### src/rtl/ldd_seq_pkg.sv
// Shared types and defaults for the LDD channel sequencer/arbiter.
package ldd_seq_pkg;

    typedef enum logic [2:0] {
        StIdle,
        StGuard,
        StComRun,
        StComClose,
        StCapTrig,
        StCapWait
    } state_e;

    typedef enum logic {
        GntCom = 1'b0,
        GntCap = 1'b1
    } grant_e;

    localparam int unsigned GuardCycDefault = 16;
    localparam int unsigned CapTmoDefault   = 4096;

    function automatic int unsigned max3(input int unsigned a, input int unsigned b,
                                         input int unsigned c);
        int unsigned m;
        m = (a > b) ? a : b;
        return (m > c) ? m : c;
    endfunction

endpackage

### src/rtl/ldd_seq_arb.sv
// Two-requester round-robin arbiter; grant is one-hot {cap, com} and only valid while en_i.
module ldd_seq_arb
    import ldd_seq_pkg::*;
(
    input  logic       clk_i,
    input  logic       rst_i,
    input  logic       en_i,
    input  logic       com_req_i,
    input  logic       cap_req_i,
    output logic [1:0] gnt_o
);

    grant_e last_q;

    always_comb begin
        gnt_o = 2'b00;
        if (en_i) begin
            if (com_req_i && cap_req_i) begin
                // Tie: the path not served last time wins.
                gnt_o = (last_q == GntCom) ? 2'b10 : 2'b01;
            end else if (com_req_i) begin
                gnt_o = 2'b01;
            end else if (cap_req_i) begin
                gnt_o = 2'b10;
            end
        end
    end

    always_ff @(posedge clk_i) begin
        if (rst_i) begin
            last_q <= GntCom;
        end else if (gnt_o[1]) begin
            last_q <= GntCap;
        end else if (gnt_o[0]) begin
            last_q <= GntCom;
        end
    end

endmodule

### src/rtl/ldd_seq_ctrl.sv
// Sequencer in front of the LDD: grants command or capture, guards mode changes,
// drives the selected driver path and reports capture completion or timeout.
module ldd_seq_ctrl
    import ldd_seq_pkg::*;
#(
    parameter int unsigned TOP0_0    = 3,
    parameter int unsigned LDD0_0    = 32,
    parameter int unsigned GUARD_CYC = GuardCycDefault,
    parameter int unsigned CAP_TMO   = CapTmoDefault
) (
    input  logic              clk200,
    input  logic              rst,
    input  logic              com_req,
    input  logic [TOP0_0-1:0] com_req_wdis,
    input  logic [LDD0_0-1:0] com_req_plus,
    output logic              com_ack,
    input  logic              cap_req,
    input  logic [TOP0_0-1:0] cap_req_wdis,
    input  logic [LDD0_0-1:0] cap_req_plus,
    output logic              cap_ack,
    output logic              cap_done,
    output logic              cap_err,
    output logic              busy,
    output logic              cap_mode,
    output logic [TOP0_0-1:0] cap_wdis,
    output logic [LDD0_0-1:0] cap_plus,
    output logic              cap_trig,
    input  logic              capr_rdy,
    output logic [TOP0_0-1:0] com_wdis,
    output logic [LDD0_0-1:0] com_plus,
    output logic              com_open,
    output logic              com_close
);

    localparam int unsigned CntW = max3(LDD0_0, int'($clog2(CAP_TMO + 1)),
                                        int'($clog2(GUARD_CYC + 1)));
    localparam logic [CntW-1:0] GuardLoad = CntW'(GUARD_CYC);
    localparam logic [CntW-1:0] TmoLoad   = CntW'(CAP_TMO);

    // A zero-length command pulse is stretched to one cycle.
    function automatic logic [CntW-1:0] pulse_len(input logic [LDD0_0-1:0] p);
        return (p == '0) ? CntW'(1) : CntW'(p);
    endfunction

    state_e          state_q;
    grant_e          sel_q;
    logic [CntW-1:0] cnt_q;
    logic            rdy_q;
    logic [1:0]      gnt;

    ldd_seq_arb u_arb (
        .clk_i     (clk200),
        .rst_i     (rst),
        .en_i      (state_q == StIdle),
        .com_req_i (com_req),
        .cap_req_i (cap_req),
        .gnt_o     (gnt)
    );

    always_ff @(posedge clk200) begin
        if (rst) begin
            state_q   <= StIdle;
            sel_q     <= GntCom;
            cnt_q     <= '0;
            rdy_q     <= 1'b0;
            com_ack   <= 1'b0;
            cap_ack   <= 1'b0;
            cap_done  <= 1'b0;
            cap_err   <= 1'b0;
            busy      <= 1'b0;
            cap_mode  <= 1'b0;
            cap_wdis  <= '0;
            cap_plus  <= '0;
            cap_trig  <= 1'b0;
            com_wdis  <= '0;
            com_plus  <= '0;
            com_open  <= 1'b0;
            com_close <= 1'b0;
        end else begin
            com_ack   <= 1'b0;
            cap_ack   <= 1'b0;
            cap_done  <= 1'b0;
            cap_err   <= 1'b0;
            cap_trig  <= 1'b0;
            com_open  <= 1'b0;
            com_close <= 1'b0;
            // Tracks the level every cycle, so a level already high at trigger never counts.
            rdy_q     <= capr_rdy;

            unique case (state_q)
                StIdle: begin
                    if (gnt[0]) begin
                        com_ack  <= 1'b1;
                        com_wdis <= com_req_wdis;
                        com_plus <= com_req_plus;
                        sel_q    <= GntCom;
                        busy     <= 1'b1;
                        if (cap_mode) begin
                            cap_mode <= 1'b0;
                            cnt_q    <= GuardLoad;
                            state_q  <= StGuard;
                        end else begin
                            com_open <= 1'b1;
                            cnt_q    <= pulse_len(com_req_plus);
                            state_q  <= StComRun;
                        end
                    end else if (gnt[1]) begin
                        cap_ack  <= 1'b1;
                        cap_wdis <= cap_req_wdis;
                        cap_plus <= cap_req_plus;
                        sel_q    <= GntCap;
                        busy     <= 1'b1;
                        if (!cap_mode) begin
                            cap_mode <= 1'b1;
                            cnt_q    <= GuardLoad;
                            state_q  <= StGuard;
                        end else begin
                            state_q <= StCapTrig;
                        end
                    end
                end
                StGuard: begin
                    if (cnt_q == '0) begin
                        if (sel_q == GntCap) begin
                            // Guard exit issues the trigger itself to land at grant+2+GUARD_CYC.
                            cap_trig <= 1'b1;
                            cnt_q    <= TmoLoad;
                            state_q  <= StCapWait;
                        end else begin
                            com_open <= 1'b1;
                            cnt_q    <= pulse_len(com_plus);
                            state_q  <= StComRun;
                        end
                    end else begin
                        cnt_q <= cnt_q - 1'b1;
                    end
                end
                StComRun: begin
                    if (cnt_q <= CntW'(1)) begin
                        com_close <= 1'b1;
                        state_q   <= StComClose;
                    end else begin
                        cnt_q <= cnt_q - 1'b1;
                    end
                end
                StComClose: begin
                    busy    <= 1'b0;
                    state_q <= StIdle;
                end
                StCapTrig: begin
                    cap_trig <= 1'b1;
                    cnt_q    <= TmoLoad;
                    state_q  <= StCapWait;
                end
                StCapWait: begin
                    // Result pulse cycle stays in CAP_WAIT; IDLE follows it.
                    if (cap_done || cap_err) begin
                        busy    <= 1'b0;
                        state_q <= StIdle;
                    end else if (capr_rdy && !rdy_q) begin
                        cap_done <= 1'b1;
                    end else if (cnt_q == '0) begin
                        cap_err <= 1'b1;
                    end else begin
                        cnt_q <= cnt_q - 1'b1;
                    end
                end
                default: begin
                    busy    <= 1'b0;
                    state_q <= StIdle;
                end
            endcase
        end
    end

endmodule
### config.mk
export PLATFORM = ihp-sg13g2
export DESIGN_NAME = ldd_seq_ctrl
export DESIGN_NICKNAME = d
export VERILOG_FILES = /design/src/rtl/ldd_seq_pkg.sv /design/src/rtl/ldd_seq_arb.sv /design/src/rtl/ldd_seq_ctrl.sv
export SDC_FILE = /design/constraint.sdc
export NUM_CORES = 1
export LEC_CHECK = 0
export ABC_AREA = 1
export BUFFER_PORTS_ARGS = -buffer_cell sg13g2_buf_1
export CORE_MARGIN = 35
export CORE_UTILIZATION = 56
export CTS_CLUSTER_SIZE = 6
export DETAILED_ROUTE_END_ITERATION = 10
export GPL_TIMING_DRIVEN = 0
export PLACE_DENSITY_LB_ADDON = 0.15
export SLEW_MARGIN = 20
export SYNTH_ARGS = -nofsm -noshare
export SYNTH_HDL_FRONTEND = slang
export SYNTH_SLANG_ARGS = --single-unit
### constraint.sdc
create_clock -name clk200 -period 2 [get_ports clk200]
set_clock_uncertainty 0.15 [all_clocks]
set_input_delay 0.3 -clock clk200 [delete_from_list [all_inputs] [get_ports clk200]]
set_output_delay 0.3 -clock clk200 [all_outputs]
set_load 0.05 [all_outputs]
==> impl_metrics.json, run 1 <==
{
  "cts_root_buffer": "buf_8",
  "nNetsFinal": 1397,
  "hp-class": "in -> reg",
  "startpoint_type": "flop",
  "crit_start": "cnt_q[10]",
  "first_global_vias": 7057,
  "drv_cap": 0,
  "p_leak_nw": 356,
  "setup_viol": 0,
  "finalSetupTns_ps": 0,
  "die_h_um": 216,
  "drt_iter0_drc": 509,
  "synth_comb_area_leader": "simple AND/OR/NAND/NOR gates",
  "cts.sinks": 116,
  "ios": 154,
  "slowest_delay_ps": 200,
  "postLayoutCoreUtil_pct": 83.2,
  "wl_um": 35600,
  "start_util_pct": 58.8,
  "peakVddDrop_mv": 24.5,
  "dp_hpwl_um": 25300,
  "ys_ff_latch": 116,
  "wl_metal2_um": 18300,
  "synth_compound_area_share_pct": 12.7,
  "drt-pass1-iter-count": 5,
  "numCtsBuffers": 49,
  "violations": "fanout limit",
  "fin_crit_sh_pct": 97.6,
  "critPathKind": "reg -> reg",
  "yosys_warnings": 1,
  "antenna_found_initial": 0,
  "period_needed_ps": 1950,
  "use_metal3_pct": 14.7,
  "rrSetupSlack_ps": 50,
  "grt_use_metal4_pct": 0.371,
  "ys_types": 27,
  "syn_area_per_cell_sq_um": 13.5,
  "yosys_most_used_dff": "dfrbpq_1",
  "via_per_inst": 5.54,
  "reg2reg_to": "cnt_q[16]",
  "taps": 0,
  "drive_gt1_share_pct": 8.71,
  "drt-wirelength-per-cell_um": 26.7,
  "fin_ws_ps": 48.4,
  "io_buffer_count": 153,
  "tightest_slew_ps": 282,
  "die_width_um": 216,
  "dieArea_sq_um": 46800,
  "h-tree-depth": 5,
  "pre_cts_ws_ps": -314,
  "relSlewSlack_pct": 88.8,
  "synth-xor-area-share_pct": 1.45,
  "drc": 0,
  "cp_cell_sequence": "nor2_1 > nand3_1 > buf_2 > nor2_1 > nand3_1 > nand2_1 > nand2_1 > nand3_1 > buf_2 > buf_8 > buf_4 > buf_8 > buf_4 > nand2_1 > nand2_1 > nor2_1",
  "wl_metal3_um": 14600,
  "grt_max_degree": 17,
  "gp_congestion": 0.562,
  "finalHoldViolCount": 0,
  "cp_slowest_cell": "dfrbpq_1",
  "clockBufferDepth": 3,
  "drv_fanout": 1,
  "wl_metal4_um": 2570,
  "vias": 7384,
  "crit_buf_inv": 6,
  "syn-cell-area_sq_um": 12000,
  "reg2regPathDepth": 16,
  "synthMuxAreaShare_pct": 0,
  "clk_latency_ps": 370,
  "crit_fanout": 8,
  "num_rows": 37,
  "antenna_cells": 0,
  "max_freq_mhz": 512,
  "grt_first_pass_wirelength_um": 52100,
  "synthCells": 891,
  "core_area_sq_um": 20400,
  "clk_pin_slew_ps": 20,
  "hold_end": "cap_plus[12]",
  "hold_depth": 3,
  "hp-start": "cap_req_plus[12]",
  "arrival_ps": 2050,
  "yosys.area_share.simple_pct": 28.1,
  "maxSlewViolCount": 0,
  "busiest_layer": "Metal2",
  "cpLargestDelayFamily": "simple AND/OR/NAND/NOR gates",
  "r2r_start": "cnt_q[10]",
  "required_ps": 2100,
  "synth-seq-area-share_pct": 47.4,
  "cts_tree": "done",
  "status": "finished with violations",
  "gr-total-overflow": 0,
  "use_metal2_pct": 25.0,
  "crit_path_end_kind": "flop",
  "syn2layout_area_growth_pct": 41.5,
  "track_usage_pct": 9.72,
  "p_per_area_nw_per_um2": 695,
  "crit_top_cell": "nand2_1",
  "final_antenna_net_count": 0
}
per-layer routing:
layer,vias up,part of all wire (%)
Metal5,-,0.22
Metal2,3338,51
Metal3,376,41
Metal4,12,7.2
Metal1,3658,-
cell usage after synthesis (6+ instances only):
| cell | number | area, sq um |
|---|---|---|
| nor3_1 | 21 | 191 |
| buf_1 | 25 | 181 |
| nor2_1 | 114 | 827 |
| buf_2 | 7 | 63.5 |
| xnor2_1 | 10 | 145 |
| buf_8 | 9 | 212 |
| nand3_1 | 26 | 236 |
| nand4_1 | 6 | 65.3 |
| nor2_2 | 8 | 87.1 |
| dfrbpq_1 | 116 | 5680 |
| nor3_2 | 15 | 245 |
| inv_1 | 138 | 751 |
| nor2b_1 | 14 | 127 |
| a22oi_1 | 7 | 75.9 |
| a21oi_1 | 63 | 572 |
| o21ai_1 | 95 | 862 |
| nand2b_1 | 8 | 72.6 |
| nand2_1 | 191 | 1390 |
per-stage QoR:
| step | hold slack (ps) | cell area, sq um | total power, mW | instances |
|---|---|---|---|---|
| after floorplan | 87.9 | 12800 | 7.05 | 1006 |
| after global placement | 93.8 | 13900 | 7.90 | 1159 |
| after detailed placement | 96.5 | 14200 | 8.09 | 1198 |
| after CTS | 1.86 | 16900 | 11.6 | 1327 |
| after global routing | 2.78 | 17000 | 12.3 | 1332 |
| final | 12.9 | 17000 | 11.8 | 1332 |
kinds of logic after synthesis:
| logic type | count (synthesis) |
|---|---|
| DFF | 116 |
| and+or+nand+nor | 415 |
| other | 1 |
| buffers and inverters | 181 |
| AOI/OAI and AO/OA | 166 |
| xor gates and xnor gates | 12 |
worst min-delay path, cell delays in order:
cell,delay (ps)
buf_1,60
o21ai_1,100
a21oi_1,40
power breakdown:
part	internal (mW)	switching [mW]
registers	4.05	0.286
clock network	2.38	0.974
logic	1.41	2.69
registers in the layout (all words and copies together) (netlist names), 3 cells and up:
name,flops
cap_plus,32
cap_wdis,3
cnt_q,32
com_plus,32
com_wdis,3
state_q,3
timing repair:
| item | 4_1_cts | 5_1_grt |
|---|---|---|
| gates resized for setup | 7 | 20 |
| pin swaps | 5 | 4 |
| endpoints found under the hold margin | 62 | 0 |
| setup endpoints to repair | 30 | 29 |
| setup buffers | 7 | 5 |
| hold buffers | 61 | 0 |
final cells by class:
cell class / count / area, sq um
Buffer: 43 / 492
Clock buffer: 49 / 1500
Clock inverter: 12 / 65.3
Fill cell: 778 / 3430
Inverter: 138 / 751
Multi-Input combinational cell: 593 / 5110
Sequential cell: 116 / 5680
Tie cell: 116 / 842
Timing Repair Buffer: 265 / 2530
worst max-delay path by stage:
stage                endpoint  slack (ps)  cells after the start
finish              cnt_q[16]          50                     16
global route        cnt_q[30]         -70                     15
CTS                 cnt_q[17]           2                     15
detailed placement  cnt_q[13]        -310                     16
global placement    cnt_q[20]         210                     11
floorplan           cnt_q[10]         530                     11
layout by cell type, fill, tap and decap left out, types with 6 or more instances in the layout:
cell and instances:
buf_1 219, nand2_1 186, inv_1 150, dfrbpq_1 116, tiehi 116, nor2_1 110
o21ai_1 95, a21oi_1 61, dlygate4sd3_1 61, buf_8 42, nand3_1 26, nor3_1 21
buf_16 16, nor3_2 15, nor2b_1 14, nor2_2 12, buf_2 10, xnor2_1 10
buf_4 9, nand2_2 9, nand2b_1 8, a22oi_1 7, nand4_1 6
Power figures use the tool's default switching activity.
==> run 2: changes to the inputs <==
--- a/config.mk
+++ b/config.mk
@@ -11,7 +11,6 @@
 export CORE_UTILIZATION = 56
 export CTS_CLUSTER_SIZE = 6
 export DETAILED_ROUTE_END_ITERATION = 10
-export GPL_TIMING_DRIVEN = 0
 export PLACE_DENSITY_LB_ADDON = 0.15
 export SLEW_MARGIN = 20
 export SYNTH_ARGS = -nofsm -noshare
==> run 2 against run 1 <==
Net effect: the run still ends with fanout limit unresolved; sequential cell count is the same; cell area shrank 1.7%; total power fell by 2.6%; final cell count is 1.2% lower; hold slack gained 2.2 ps; non-clock buffer count shrank 16; clock power hardly changed; routed wire length is 5.0% lower; sequential share of layout area grew 0.59 points; global-route usage shrank 0.31 points; largest power group unchanged.
==> impl_metrics.json, run 2 (synthesized netlist as in run 1, its figures left out) <==
{
  "status": "finished with violations",
  "violations": "fanout limit",
  "fin_crit_sh_pct": 90.7,
  "period_needed_ps": 1810,
  "rrSetupSlack_ps": 190,
  "cts.sinks": 116,
  "crit_fanout": 8,
  "final_area_sq_um": 16700,
  "power_mw": 11.5,
  "wl_metal2_um": 17600,
  "num_rows": 37,
  "drive_gt1_share_pct": 6.91,
  "crit_path_end_kind": "flop",
  "postLayoutCoreUtil_pct": 81.7,
  "first_global_vias": 7208,
  "drv_cap": 0,
  "wl_metal4_um": 1800,
  "via_per_inst": 5.49,
  "max_freq_mhz": 551,
  "drv_fanout": 1,
  "h-tree-depth": 5,
  "final_antenna_net_count": 0,
  "peakVddDrop_mv": 11.9,
  "setup_viol": 0,
  "core_area_sq_um": 20400,
  "cts_root_buffer": "buf_8",
  "dp_hpwl_um": 24100,
  "antenna_found_initial": 0,
  "syn2layout_area_growth_pct": 39.1,
  "taps": 0,
  "drt-pass1-iter-count": 5,
  "arrival_ps": 1900,
  "drc": 0,
  "timing.hold.ws_ps": 15.1,
  "critPathKind": "reg -> reg",
  "clockBufferDepth": 3,
  "nNetsFinal": 1381,
  "grt_max_degree": 17,
  "cts_tree": "done",
  "tightest_slew_ps": 410,
  "wl_metal3_um": 14400,
  "startpoint_type": "flop",
  "p_leak_nw": 375,
  "ios": 154,
  "final_cell_mix": "217 x buf_1, 191 x nand2_1, 150 x inv_1, 116 x dfrbpq_1, 116 x tiehi",
  "p_per_area_nw_per_um2": 689,
  "die_width_um": 216,
  "hp-class": "in -> reg",
  "clk_pin_slew_ps": 20,
  "drt-wirelength-per-cell_um": 25.7,
  "vias": 7226,
  "die_h_um": 216,
  "finalHoldViolCount": 0,
  "reg_top3": "cap_plus (32), cnt_q (32), com_plus (32)",
  "start_util_pct": 58.8,
  "gr-total-overflow": 0,
  "required_ps": 2090,
  "rsz0062_at_grt": "false",
  "wl_um": 33800,
  "clk_latency_ps": 360,
  "finalSetupTns_ps": 0,
  "maxUsedRoutingLayer": "Metal5",
  "layout_commonest_cell": "buf_1",
  "grt_first_pass_wirelength_um": 51100,
  "dieArea_sq_um": 46800,
  "gp_congestion": 0.561,
  "drt_iter0_drc": 468,
  "track_usage_pct": 9.41,
  "relSlewSlack_pct": 83.7,
  "maxSlewViolCount": 0,
  "io_buffer_count": 153,
  "place_area_sq_um": 14000,
  "numCtsBuffers": 49,
  "antenna_cells": 0
}
==> run 2: changes by cell type in the layout (fill, tap and decap cells not counted) <==
cell	previous run	this run
nand2_1	186	191
a21oi_2	2	0
buf_1	219	217
nand2_2	9	4
buf_8	42	36
buf_2	10	8
buf_4	9	1
a21oi_1	61	63
nor2_1	110	112
dlygate4sd3_1	61	63
nor2_2	12	10
==> run 2: per-stage QoR <==
step,std cells,setup slack [ps]
after detailed placement,1189,42.3
after global placement,1188,169
final,1316,185
after CTS,1312,60.8
after floorplan,1006,528
after global routing,1316,35.2
==> run 2: final cells by class <==
type,count,area (sq um)
clock buffers,49,1500
clock inverters,12,65.3
fillers,756,3730
inverters,138,751
multi-input cells,593,5070
flip-flops and latches,116,5680
tie cells,116,842
repair buffers,292,2760
==> run 2: where the power goes <==
group	total, mW	switching, mW	internal, mW
Sequential	4.35	0.299	4.05
Clock	3.35	0.969	2.38
Combinational	3.79	2.57	1.22
==> run 2: worst max-delay path: stages, from the launching register on <==
cell      delay (ps)
dfrbpq_1         210
nor2_2            90
nand2_1          100
nor2_1            70
nand2_1          130
nor2_2            90
nand2_2          110
nor2b_1          120
buf_8            110
buf_1            150
a21oi_1          170
nand2_1           80
nor2_1            40
nor2_1            60
==> run 2: per-layer routing <==
metal	up-vias	track usage, %
Metal1	3633	-
Metal2	3302	24.0
Metal3	285	14.3
Metal4	6	0.362
Metal5	-	0
==> run 2: timing repair <==
| action | in CTS | in global routing |
|---|---|---|
| endpoints found under the setup margin | 0 | 7 |
| hold buffers | 62 | 1 |
| resized for setup | 0 | 3 |
| setup buffers | 0 | 3 |
| endpoints found under the hold margin | 63 | 1 |
==> run 2: worst paths after layout <==
check	start	end	depth (start not counted)
worst max-delay path	cnt_q[0]	cnt_q[24]	13
worst min-delay path	cap_req_plus[13]	cap_plus[13]	3
worst max register to register	cnt_q[0]	cnt_q[24]	13
worst min register to register	rdy_q	cap_done	1
==> run 3: changes to the inputs <==
--- a/config.mk
+++ b/config.mk
@@ -8,7 +8,7 @@
 export ABC_AREA = 1
 export BUFFER_PORTS_ARGS = -buffer_cell sg13g2_buf_1
 export CORE_MARGIN = 35
-export CORE_UTILIZATION = 56
+export CORE_UTILIZATION = 50
 export CTS_CLUSTER_SIZE = 6
 export DETAILED_ROUTE_END_ITERATION = 10
 export PLACE_DENSITY_LB_ADDON = 0.15
==> constraint.sdc (replaced) <==
create_clock -name clk200 -period 1.5 [get_ports clk200]
set_clock_uncertainty 0.15 [all_clocks]
set_input_delay 0.225 -clock clk200 [delete_from_list [all_inputs] [get_ports clk200]]
set_output_delay 0.225 -clock clk200 [all_outputs]
set_load 0.05 [all_outputs]
==> run 3 against run 2 <==
Net effect: the flow finishes with violations (fanout limit, setup timing); sequential cell count unchanged; critical path depth stayed put; sequential power up 32%; hold slack better by 73 ps; utilization down 2.8 points; non-clock buffer count up 94; sequential share of layout area down 3.2 points; global-route usage decreased by 0.46 points; die area increased by 8.0%; total power grew 50%; largest cell class unchanged.
==> impl_metrics.json, run 3 (synthesized netlist as in run 1, its figures left out) <==
{
  "arrival_ps": 1680,
  "drive_gt1_share_pct": 16.1,
  "p_per_area_nw_per_um2": 934,
  "period_needed_ps": 1570,
  "drv_fanout": 1,
  "violations": "fanout limit, setup timing",
  "max_freq_mhz": 635,
  "final_cells": 1410,
  "grt_use_metal4_pct": 0.0421,
  "gr-total-overflow": 0,
  "dp.cells": 1262,
  "syn2layout_area_growth_pct": 53.8,
  "crit_buf_inv": 3,
  "taps": 0,
  "final_antenna_net_count": 0,
  "h-tree-depth": 5,
  "cp_cell_sequence": "nor2_2 > buf_2 > nand3_1 > nor2_2 > nand2_2 > nor2_2 > nor2_2 > nor2_2 > buf_8 > buf_8 > nor2_1 > nor3_2 > nor2_2",
  "startpoint_type": "flop",
  "use_metal3_pct": 13.2,
  "drt-wirelength-per-cell_um": 25.2,
  "required_ps": 1600,
  "clk_pin_slew_ps": 30,
  "clk_latency_ps": 370,
  "reg2regPathDepth": 13,
  "grt_first_pass_wirelength_um": 51600,
  "vias": 7447,
  "rsz0062_at_grt": "true",
  "die_h_um": 225,
  "cts.sinks": 116,
  "maxSlewViolCount": 0,
  "drt-pass1-iter-count": 4,
  "critical_path_depth": 13,
  "crit_fanout": 6,
  "via_per_inst": 5.28,
  "hp-class": "in -> reg",
  "fin_crit_sh_pct": 105,
  "wl_um": 35500,
  "slowest_delay_ps": 190,
  "final_cell_mix": "260 x buf_1, 149 x inv_1, 147 x nand2_1, 116 x tiehi, 113 x dfrbpq_1",
  "die_width_um": 225,
  "cp_slowest_cell": "dfrbpq_2",
  "reg_top3": "cap_plus (32), cnt_q (32), com_plus (32)",
  "setup_viol": 29,
  "track_usage_pct": 8.94,
  "core_area_sq_um": 23400,
  "p_leak_nw": 466,
  "clockBufferDepth": 3,
  "final_area_sq_um": 18500,
  "numCtsBuffers": 49,
  "nNetsFinal": 1475,
  "finalHoldViolCount": 0,
  "cts_tree": "done",
  "cts_root_buffer": "buf_8",
  "gp_congestion": 0.551,
  "antenna_found_initial": 0,
  "io_buffer_count": 153,
  "hold_depth": 6,
  "antenna_cells": 0,
  "use_metal2_pct": 23.5,
  "dp_hpwl_um": 24800,
  "busiest_layer": "Metal2",
  "crit_path_end_kind": "flop",
  "drc": 0,
  "cpLargestDelayFamily": "simple AND/OR/NAND/NOR gates",
  "drt_iter0_drc": 434,
  "drv_cap": 0,
  "ios": 154,
  "dieArea_sq_um": 50600,
  "fin_ws_ps": -74.0,
  "place_area_sq_um": 14800,
  "relSlewSlack_pct": 88.8,
  "tightest_slew_ps": 281,
  "crit_top_cell": "nor2_2",
  "start_util_pct": 51.3,
  "timing.hold.ws_ps": 88.4,
  "grt_max_degree": 17,
  "layout_commonest_cell": "buf_1",
  "critPathKind": "reg -> reg",
  "first_global_vias": 7295,
  "num_rows": 40,
  "power_mw": 17.2,
  "status": "finished with violations",
  "peakVddDrop_mv": 17.5
}
run 3: cell types whose count changed in the layout (fill, tap and decap cells not counted), moves of 8 or more:
cell           change
buf_2             +11
nor2_2            +34
nand2_2           +44
buf_1             +43
buf_16             +8
dlygate4sd3_1      +9
buf_8             +17
nor2_1            -34
nand2_1           -44
run 3: final timing paths:
path,from,endpoint,slack [ps]
worst max-delay path,cnt_q[1],cnt_q[18],-70
worst min-delay path,com_req,busy,90
worst max register to register,cnt_q[1],cnt_q[18],-70
worst min register to register,rdy_q,cap_done,100
run 3: through the flow:
step           setup TNS [ps]  util [%]  worst slack, ps
2_1_floorplan               0         -             28.1
3_3_place_gp             -214      63.2            -45.4
3_5_place_dp             -923      63.2            -65.6
4_1_cts                 -41.9      75.6            -19.1
5_1_grt                 -3920      79.0             -166
6_report                 -902      79.0            -74.0
run 3: cell type report:
type,instances,area [sq um]
Inverter,138,753
Multi-Input combinational cell,593,5430
Sequential cell,116,5690
Timing Repair Buffer,386,4170
Fill cell,975,4920
Clock inverter,12,65.3
Tie cell,116,842
Clock buffer,49,1500
run 3: layer usage:
metal	up-vias	wire length, um
Metal2	3365	19500
Metal4	0	1630
Metal1	3811	-
Metal5	-	0
Metal3	271	14300
run 3: timing repair:
action,in CTS,in global routing
pin swaps,8,50
setup buffers,9,8
resized for setup,20,120
hold buffers,72,0
hold endpoints to repair,75,0
setup endpoints to repair,30,40
run 3: worst min-delay path, stage by stage:
cell	delay, ps
buf_1	60
inv_1	40
a21oi_2	30
buf_1	60
o21ai_1	90
a21oi_1	60
run 3: where the power goes:
group	internal [mW]	switching (mW)	total, mW
clock	3.18	1.30	4.48
combinational	2.93	4.06	6.99
sequential	5.40	0.356	5.76
total	11.5	5.72	17.2
